$ cat src/rtl/gpio_apb_pkg.sv
// Shared definitions for the APB GPIO bank: register offsets, FSM state type
// and the default identification constant.
package gpio_apb_pkg;

    localparam logic [2:0] ADDR_DATA_OUT   = 3'd0;
    localparam logic [2:0] ADDR_DIR        = 3'd1;
    localparam logic [2:0] ADDR_DATA_IN    = 3'd2;
    localparam logic [2:0] ADDR_OUT_SET    = 3'd3;
    localparam logic [2:0] ADDR_OUT_CLR    = 3'd4;
    localparam logic [2:0] ADDR_IRQ_EN     = 3'd5;
    localparam logic [2:0] ADDR_IRQ_STATUS = 3'd6;
    localparam logic [2:0] ADDR_ID         = 3'd7;

    localparam logic [7:0] DEFAULT_BANK_ID = 8'hA5;

    typedef enum logic [1:0] {
        ST_IDLE   = 2'd0,
        ST_SETUP  = 2'd1,
        ST_ACCESS = 2'd2
    } apb_state_t;

endpackage

$ cat src/rtl/gpio_in_sync.sv
// Pin input conditioning: two-flop synchroniser, previous-value flop and
// per-pin rising-edge detect.
module gpio_in_sync #(
    parameter int DATA_WIDTH = 8
) (
    input  logic                  sclk,
    input  logic                  resetn,
    input  logic [DATA_WIDTH-1:0] i_pins,
    output logic [DATA_WIDTH-1:0] o_sync,
    output logic [DATA_WIDTH-1:0] o_rise
);

    logic [DATA_WIDTH-1:0] r_meta;
    logic [DATA_WIDTH-1:0] r_sync;
    logic [DATA_WIDTH-1:0] r_prev;

    always_ff @(posedge sclk or negedge resetn) begin
        if (!resetn) begin
            r_meta <= '0;
            r_sync <= '0;
            r_prev <= '0;
        end else begin
            r_meta <= i_pins;
            r_sync <= r_meta;
            r_prev <= r_sync;
        end
    end

    assign o_sync = r_sync;
    assign o_rise = r_sync & ~r_prev;

endmodule

$ cat src/rtl/apb_gpio_bank.sv
// APB responder for one GPIO bank: register file, pin output/enable drive,
// synchronised inputs and a level interrupt on enabled rising edges.
module apb_gpio_bank
    import gpio_apb_pkg::*;
#(
    parameter int               DATA_WIDTH  = 8,
    parameter int               ADDR_WIDTH  = 7,
    parameter int               WAIT_STATES = 0,
    parameter logic [7:0]       BANK_ID     = DEFAULT_BANK_ID
) (
    input  logic                  sclk,
    input  logic                  resetn,
    input  logic                  psel,
    input  logic                  penable,
    input  logic                  pwrite,
    input  logic [ADDR_WIDTH-1:0] paddr,
    input  logic [DATA_WIDTH-1:0] pwdata,
    output logic [DATA_WIDTH-1:0] prdata,
    output logic                  pready,
    input  logic [DATA_WIDTH-1:0] gpio_in,
    output logic [DATA_WIDTH-1:0] gpio_out,
    output logic [DATA_WIDTH-1:0] gpio_oe,
    output logic                  irq
);

    localparam logic [2:0]            WS     = 3'(WAIT_STATES);
    localparam logic [DATA_WIDTH-1:0] ID_VAL = DATA_WIDTH'(BANK_ID);

    apb_state_t            r_state;
    apb_state_t            w_phase;
    logic [2:0]            r_cnt;
    logic                  r_done;
    logic                  w_pready;
    logic                  w_hit;
    logic                  w_wr;
    logic [2:0]            w_idx;
    logic [DATA_WIDTH-1:0] w_rdata;
    logic [DATA_WIDTH-1:0] w_w1c;

    logic [DATA_WIDTH-1:0] r_out;
    logic [DATA_WIDTH-1:0] r_oe;
    logic [DATA_WIDTH-1:0] r_irq_en;
    logic [DATA_WIDTH-1:0] r_irq_st;
    logic [DATA_WIDTH-1:0] w_sync;
    logic [DATA_WIDTH-1:0] w_rise;

    gpio_in_sync #(
        .DATA_WIDTH (DATA_WIDTH)
    ) u_in_sync (
        .sclk   (sclk),
        .resetn (resetn),
        .i_pins (gpio_in),
        .o_sync (w_sync),
        .o_rise (w_rise)
    );

    // r_state holds the phase of the previous bus cycle; w_phase classifies the
    // current one so pready can rise in the very first ACCESS cycle.
    always_comb begin
        w_phase = ST_IDLE;
        case (r_state)
            ST_SETUP: begin
                if (!psel)        w_phase = ST_IDLE;
                else if (penable) w_phase = ST_ACCESS;
                else              w_phase = ST_SETUP;
            end
            ST_ACCESS: begin
                if (!psel)         w_phase = ST_IDLE;
                else if (!penable) w_phase = ST_SETUP;
                else if (r_done)   w_phase = ST_IDLE;
                else               w_phase = ST_ACCESS;
            end
            default: begin
                if (psel && !penable) w_phase = ST_SETUP;
                else                  w_phase = ST_IDLE;
            end
        endcase
    end

    assign w_pready = (w_phase == ST_ACCESS) && (r_cnt == WS);

    always_ff @(posedge sclk or negedge resetn) begin
        if (!resetn) begin
            r_state <= ST_IDLE;
            r_cnt   <= '0;
            r_done  <= 1'b0;
        end else begin
            r_state <= w_phase;
            r_done  <= w_pready;
            if (w_phase == ST_ACCESS && !w_pready) r_cnt <= r_cnt + 3'd1;
            else                                   r_cnt <= '0;
        end
    end

    assign w_hit = (paddr[ADDR_WIDTH-1:3] == '0);
    assign w_idx = paddr[2:0];
    assign w_wr  = w_pready && pwrite && w_hit;
    assign w_w1c = (w_wr && w_idx == ADDR_IRQ_STATUS) ? pwdata : '0;

    always_ff @(posedge sclk or negedge resetn) begin
        if (!resetn) begin
            r_out    <= '0;
            r_oe     <= '0;
            r_irq_en <= '0;
        end else if (w_wr) begin
            case (w_idx)
                ADDR_DATA_OUT: r_out    <= pwdata;
                ADDR_DIR:      r_oe     <= pwdata;
                ADDR_OUT_SET:  r_out    <= r_out | pwdata;
                ADDR_OUT_CLR:  r_out    <= r_out & ~pwdata;
                ADDR_IRQ_EN:   r_irq_en <= pwdata;
                default:       ;
            endcase
        end
    end

    // A new rising edge overrides a same-cycle W1C on that bit.
    always_ff @(posedge sclk or negedge resetn) begin
        if (!resetn) r_irq_st <= '0;
        else         r_irq_st <= (r_irq_st & ~w_w1c) | w_rise;
    end

    always_comb begin
        w_rdata = '0;
        case (w_idx)
            ADDR_DATA_OUT:   w_rdata = r_out;
            ADDR_DIR:        w_rdata = r_oe;
            ADDR_DATA_IN:    w_rdata = w_sync;
            ADDR_IRQ_EN:     w_rdata = r_irq_en;
            ADDR_IRQ_STATUS: w_rdata = r_irq_st;
            ADDR_ID:         w_rdata = ID_VAL;
            default:         w_rdata = '0;
        endcase
    end

    assign prdata   = (w_pready && w_hit) ? w_rdata : '0;
    assign pready   = w_pready;
    assign gpio_out = r_out;
    assign gpio_oe  = r_oe;
    assign irq      = |(r_irq_st & r_irq_en);

endmodule

$ cat config.mk
export PLATFORM = ihp-sg13g2
export DESIGN_NAME = apb_gpio_bank
export DESIGN_NICKNAME = d
export VERILOG_FILES = /design/src/rtl/gpio_apb_pkg.sv /design/src/rtl/gpio_in_sync.sv /design/src/rtl/apb_gpio_bank.sv
export SDC_FILE = /design/constraint.sdc
export NUM_CORES = 1
export LEC_CHECK = 0
export BUFFER_PORTS_ARGS = -buffer_cell sg13g2_buf_2
export CAP_MARGIN = 20
export CELL_PAD_IN_SITES_DETAIL_PLACEMENT = 0
export CELL_PAD_IN_SITES_GLOBAL_PLACEMENT = 1
export CORE_MARGIN = 20
export CORE_UTILIZATION = 30
export CTS_CLUSTER_SIZE = 5
export DETAILED_ROUTE_END_ITERATION = 8
export PLACE_DENSITY = 0.63
export SYNTH_ARGS = -nofsm -noshare
export SYNTH_HDL_FRONTEND = slang
export SYNTH_SLANG_ARGS = --single-unit
$ cat constraint.sdc
create_clock -name sclk -period 1.1 [get_ports sclk]
set_input_delay 0.055 -clock sclk [delete_from_list [all_inputs] [get_ports sclk]]
set_output_delay 0.055 -clock sclk [all_outputs]
set_load 0.005 [all_outputs]
==> results of run 1 <==
power by group through the flow:
stage          clock network [mW]  logic, mW  registers, mW
2_1_floorplan                   0      0.137           3.04
3_3_place_gp                    0      0.266           3.04
3_5_place_dp                    0      0.268           3.04
4_1_cts                      1.77      0.334           3.02
5_1_grt                      1.87      0.362           3.02
6_report                     1.73      0.333           3.02
final cells by class:
cell class,count,share of cell area
clock inverters,2,0.001580
repair buffers,132,0.1967
clock buffers,17,0.05689
multi-input cells,160,0.2757
inverters,35,0.02765
flip-flops and latches,62,0.4414
per-stage QoR:
step	worst slack, ns	hold WS [ns]
2_1_floorplan	0.1167	0.08723
3_3_place_gp	-0.01482	0.1464
3_5_place_dp	-0.05190	0.1460
4_1_cts	-0.2251	0.01912
5_1_grt	-0.3060	0.04442
6_report	-0.2007	0.03697
sequential cells by signal (all words and copies together) (netlist names):
signal / cells
gpio_oe: 8
gpio_out: 8
r_irq_en: 8
r_irq_st: 8
u_in_sync.o_sync: 8
u_in_sync.r_meta: 8
u_in_sync.r_prev: 8
r_cnt: 3
r_state: 2
r_done: 1
cell usage in the layout (no fill, tap or decap):
master,count
dlygate4sd3_1,19
or2_1,2
a221oi_1,10
nand3_1,3
nor2_2,2
nor3_1,2
buf_1,36
a22oi_1,16
and4_1,3
nor2b_1,3
inv_1,37
a21oi_1,4
nand4_1,18
dfrbpq_2,2
mux2_1,18
dfrbpq_1,60
nand2_1,8
nor2b_2,2
nand3b_1,2
nor3_2,12
nor2_1,5
buf_4,6
a21oi_2,2
buf_2,68
buf_8,20
nor4_2,2
mux2_2,1
xnor2_1,2
xor2_1,1
o21ai_1,25
or4_2,1
nand2b_1,14
and2_1,2
final timing paths:
kind                                      from                   to  cells past startpoint
max reg2reg                             r_done          r_irq_en[6]                      7
min                                    penable           r_state[1]                      4
min reg2reg                u_in_sync.r_meta[7]  u_in_sync.o_sync[7]                      0
max                                     r_done            prdata[5]                      6
max in group asynchronous               resetn           gpio_oe[7]                      4
min in group asynchronous               resetn  u_in_sync.o_sync[3]                      2
critical path: stages (launching register included):
cell	delay [ns]
dfrbpq_1	0.17
nand2b_1	0.09
o21ai_1	0.17
nand3_1	0.14
buf_4	0.13
nor2b_1	0.11
buf_2	0.11
logic make-up (layout without fill, tap and decap cells):
group | after synthesis | in the layout | share of synthesized area
AOI/OAI and AO/OA | 57 | 57 | 0.1141
xor gates and xnor gates | 3 | 3 | 0.008280
buffers and inverters | 52 | 186 | 0.08142
DFF | 62 | 62 | 0.5775
muxes | 19 | 19 | 0.06589
and+or+nand+nor | 81 | 81 | 0.1528
layer usage:
layer	track usage	routed length, um	up-vias
Metal5	0	0	-
Metal4	0	110	0
Metal2	0.1320	5990	1087
Metal1	-	-	1290
Metal3	0.09384	5408	32
repair_timing:
item / CTS / global route
setup buffers: 11 / 0
hold buffers: 19 / 0
gates resized for setup: 20 / 8
hold endpoints to repair: 37 / 0
pin swaps: 7 / 6
endpoints found under the setup margin: 25 / 42
==> results by group, run 1 <==
Timing
  • RSZ-0062 raised after global routing: true
  • Period utilization: 1.182
  • Achievable Freq: 768.8 MHz
  • Rel. slew slack: 0.9179
  • Final setup fails: 25
  • Pins over their fanout limit: 1
  • Post-route setup TNS: -2.653 ns
  • Least-Margin Pin Slew: 0.2059 ns
  • Slew Limit Fails: 0
  • Minimum clock period: 1.301 ns
  • Final hold viol count: 0
  • Fin worst setup slack: -0.2007 ns
  • Setup Skew: 0.005087 ns

Floorplanning
  • Io pins: 54
  • Die area: 29730 um2
  • Width of the die: 172.4 um
  • Rows: 34
  • Core area: 16960 um2
  • Starting density of the core: 0.3101
  • Die H: 172.4 um
  • N_taps: 0

Synth
  • Avg Inst Size Synth: 19.20 um2
  • Flop and latch count out of synthesis: 62
  • Most common cell in the netlist: dfrbpq_1
  • YS warnings: 1
  • Synth Flop Type: dfrbpq_1
  • Mapped Area: between 5000 and 6000 um2
  • Mapped Cells: approximately 270
  • Top cells by area, synth: dfrbpq_1 58%, mux2_1 6.2%, o21ai_1 4.3%
  • Syn_nets: 302
  • Dominant cell type by area after synthesis: dfrbpq_1
  • Synth top area share: 0.5775
  • Post-synth cell types: 31
  • Top cells by count, synth: 62 x dfrbpq_1, 35 x inv_1, 25 x o21ai_1
  • Sequential element share of the synthesized area: 0.5775

Global routing
  • All-layer global routing usage: 0.05543
  • Initial antenna violation count: 0
  • Total grt overflow: 0
  • Vias in the first global route: around 2600
  • Largest net degree at the start of global routing: 17
  • Global-route wire length before repair: approximately 18000 um

Layout
  • Multi-input logic area: 1900 um2
  • Final core occ: 0.4061
  • Area delta synth->final: 30.98%
  • Diode count: 0
  • Final layout net count: 436
  • Final non-filler cell total: 408
  • Post-layout instance area: 6889 um2
  • Share of layout cells above drive strength 1: 0.2892
  • Sequential cell area: ~3000 um2
  • Filler cells: 1061

Power and ir drop
  • Pwr dens: 737.3 nW/um2
  • VDD IR max: 5.946 mV
  • Sw frac: 0.1606
  • Comb pwr share: 0.066
  • Sequential power share: 0.594
  • Static leakage: 670.4 nW
  • Total power: 5.079 mW
  • Net switching power: ~820 uW
  • Clock power share: 0.340
  • Internal power: 4.263 mW

Placement
  • Placed Instances: 362
  • IO buf count: 53
  • Area after DPL: 5964 um2
  • GPL Wtd Cong: 0.5257
  • DPL Wire Length: 8744 um

CTS
  • CTS tree: done
  • Clk root buf: buf_4
  • Clk buf depth: 2
  • Worst-Skew Late Latency: between 0.3 and 0.4 ns
  • TritonCTS Buffers: 17
  • Clock-pin slew on the worst setup and hold paths: 0.03 ns
  • H-Tree Depth: 4
  • Clock Sinks: 62

Routing
  • Total Wirelength: approximately 12000 um
  • Avg WL per Cell: 28.21 um
  • Iter 0 DRT Violations: about 120
  • # DRC: 0
  • Via count: 2409
  • Remaining antenna violation count after routing: 0
  • First-pass DRT Iterations: 4
  • Vias/cell: around 6

Worst setup path
  • CP Launch Type: flip-flop
  • Worst Setup End Kind: output pin
  • Worst reg-to-reg setup slack: -0.12 ns
  • Required time worst endpoint: between 1 and 1.5 ns
  • Critical path arrival: between 1 and 1.5 ns
  • Peak fanout along the critical path: 6
  • Critical setup path kind: flip-flop to output pin

Job
  • Max Cap Viol: 0

Status
  • Failing checks: fanout limit, setup timing
  • Status: finished with violations

Min path
  • HP Class: primary input to flip-flop
(Power assumes the default switching activity.)
==> inputs of run 2 (changes only) <==
- ABC_AREA: default -> 1
- PLACE_DENSITY: 0.63 -> 0.64
==> run 2 against run 1 <==
  * The flow still finishes with violations (fanout limit, setup timing)
  * Clock power about the same
  * Routed wire length down 8.5%
  * Register-to-register slack better by 0.09 ns
  * Synthesized area down 6.8%
  * Final area down 6.1%
  * Global-route usage down 0.18 points
  * Synthesized cell count up 1.8%
  * Sequential share of layout area up 3.0 points
  * Clock skew up 0.0010 ns
  * Core utilization up 0.18 points
  * Critical endpoint is now prdata[6]
==> results by group, run 2 <==
Timing
  • Fin worst setup slack: -0.1035 ns
  • Least-Margin Pin Slew: 0.3239 ns
  • Rel. slew slack: 0.8708
  • Period utilization: 1.094
  • Setup Skew: 0.006135 ns
  • Slew Limit Fails: 0
  • Post-route setup TNS: -0.8472 ns
  • Final setup fails: 13
  • RSZ-0062 raised after global routing: true
  • Achievable Freq: 830.9 MHz
  • Minimum clock period: 1.203 ns
  • Final hold viol count: 0
  • Pins over their fanout limit: 1

Floorplanning
  • Width of the die: 167.8 um
  • Starting density of the core: 0.3090
  • Die H: around 170 um
  • N_taps: 0
  • Core area: 15870 um2
  • Io pins: 54
  • Rows: 33
  • Die area: 28170 um2

Worst setup path
  • Critical setup path kind: flip-flop to output pin
  • Critical path arrival: 1.15 ns
  • Required time worst endpoint: around 1.0 ns
  • CP Launch Type: flip-flop
  • Worst Setup End Kind: output pin
  • Peak fanout along the critical path: 8
  • Worst reg-to-reg setup slack: -0.03 ns

Routing
  • Avg WL per Cell: about 26 um
  • Remaining antenna violation count after routing: 0
  • Metal2 WL: between 5000 and 6000 um
  • Total Wirelength: about 11000 um
  • Iter 0 DRT Violations: 79
  • Via count: 2273
  • # DRC: 0
  • First-pass DRT Iterations: 4
  • Metal4 WL: 126 um
  • Vias/cell: 5.654
  • Detail Route Metal3 WL: 4846 um

Placement
  • Worst slack, placed: about 0.0035 ns
  • GPL Wtd Cong: 0.4899
  • Placed Instances: 356
  • DPL Wire Length: 8129 um
  • IO buf count: 53

Synth
  • Synth top area share: 0.6196
  • Post-synth cell types: 22
  • Synth Flop Type: dfrbpq_1
  • Dominant cell type by area after synthesis: dfrbpq_1
  • Flop and latch count out of synthesis: 62
  • Syn_nets: 307
  • Most common cell in the netlist: dfrbpq_1
  • Mapped Cells: 279
  • YS warnings: 1
  • Top cells by count, synth: 62 x dfrbpq_1, 54 x nand2_1, 32 x inv_1
  • Sequential element share of the synthesized area: 0.6196
  • Top cells by area, synth: dfrbpq_1 62%, nand2_1 8.0%, o21ai_1 5.0%
  • Mapped Area: slightly below 5000 um2
  • Avg Inst Size Synth: approximately 18 um2

Layout
  • Area delta synth->final: 32.01%
  • Final layout net count: 430
  • Share of layout cells above drive strength 1: 0.2886
  • Most frequent cells in the layout: 62 x buf_2, 56 x dfrbpq_1, 51 x nand2_1, 32 x inv_1, 27 x o21ai_1
  • Final non-filler cell total: around 400
  • Most common cell after layout, fill and taps aside: buf_2
  • Diode count: 0
  • Final core occ: 0.4079

Global routing
  • All-layer global routing usage: 0.05366
  • Vias in the first global route: 2462
  • Initial antenna violation count: 0
  • Largest net degree at the start of global routing: 17
  • Global-route wire length before repair: about 16000 um
  • Total grt overflow: 0

CTS
  • Clk root buf: buf_4
  • TritonCTS Buffers: 17
  • CTS tree: done
  • H-Tree Depth: 4
  • Clock-pin slew on the worst setup and hold paths: 0.03 ns
  • Clock Sinks: 62
  • Clk buf depth: 2
  • Worst-Skew Late Latency: 0.33 ns

Power and ir drop
  • Net switching power: 766.2 uW
  • Comb pwr share: 0.047
  • Internal power: 4.255 mW
  • Sequential power share: 0.609
  • VDD IR max: between 7 and 8 mV
  • Clock power share: 0.344
  • Sw frac: 0.1526
  • Static leakage: roughly 630 nW
  • Total power: between 5 and 6 mW
  • Pwr dens: between 700 and 800 nW/um2

Status
  • Status: finished with violations
  • Failing checks: fanout limit, setup timing

Min path
  • HP Class: primary input to flip-flop

Job
  • Max Cap Viol: 0
-- run 2: path summary, 6_finish.rpt --
path                                startpoint                  end  cells past startpoint
max                                 r_state[0]            prdata[6]                      9
min                                    penable           r_state[1]                      6
max reg2reg                         r_state[0]           gpio_oe[3]                     12
min reg2reg                u_in_sync.r_meta[7]  u_in_sync.o_sync[7]                      0
max in group asynchronous               resetn          r_irq_st[2]                      4
min in group asynchronous               resetn          r_irq_en[3]                      2
-- run 2: logic make-up after synthesis --
family	share of synthesized area
AO/OA/AOI/OAI	0.1158
buffers and inverters	0.05330
flip-flops	0.6196
XOR/XNOR	0.002961
AND/OR/NAND/NOR	0.2084
-- run 2: layout make-up --
class / instances / area (um2)
sequential: 62 / 3048
multi-input combinational: 180 / 1666
clock inverter: 2 / 10.89
clock buffer: 17 / 391.9
inverter: 32 / 177.8
fill: 997 / 9395
timing repair buffer: 109 / 1178
-- run 2: per-layer routing --
metal,GRT usage,part of all wire,up-vias
Metal3,0.08867,0.46,33
Metal1,-,-,1231
Metal2,0.1308,0.53,1009
Metal5,0,0,-
Metal4,0,0.012,0
-- run 2: timing repair --
item | CTS | global route
hold endpoints to repair | 42 | 0
setup endpoints to repair | 9 | 44
hold buffers | 20 | 0
pin swaps | 3 | 7
setup buffers | 6 | 4
resized for setup | 18 | 17
-- run 2: worst max-delay path, cell delays in order, from the launching register on --
cell and delay, ns:
dfrbpq_2 0.18, nand2_2 0.04, inv_2 0.03, nor2_2 0.07, nand3_1 0.10, inv_1 0.06
nand2b_1 0.08, buf_8 0.11, a21oi_2 0.07, buf_2 0.09
-- run 2: stage by stage --
step           hold slack [ns]  cell area (um2)
2_1_floorplan          0.08723             4903
3_5_place_dp            0.1461             5548
3_3_place_gp            0.1458             5548
4_1_cts                0.05928             6398
5_1_grt                0.07789             6472
6_report               0.05353             6472
-- run 2: power groups by stage --
| stage | sequential [mW] | clock, mW | combinational, mW |
|---|---|---|---|
| finish | 3.06 | 1.73 | 0.237 |
| global route | 3.06 | 1.86 | 0.263 |
| CTS | 3.06 | 1.75 | 0.240 |
| detailed placement | 3.08 | 0 | 0.192 |
| global placement | 3.08 | 0 | 0.190 |
| floorplan | 3.08 | 0 | 0.0715 |
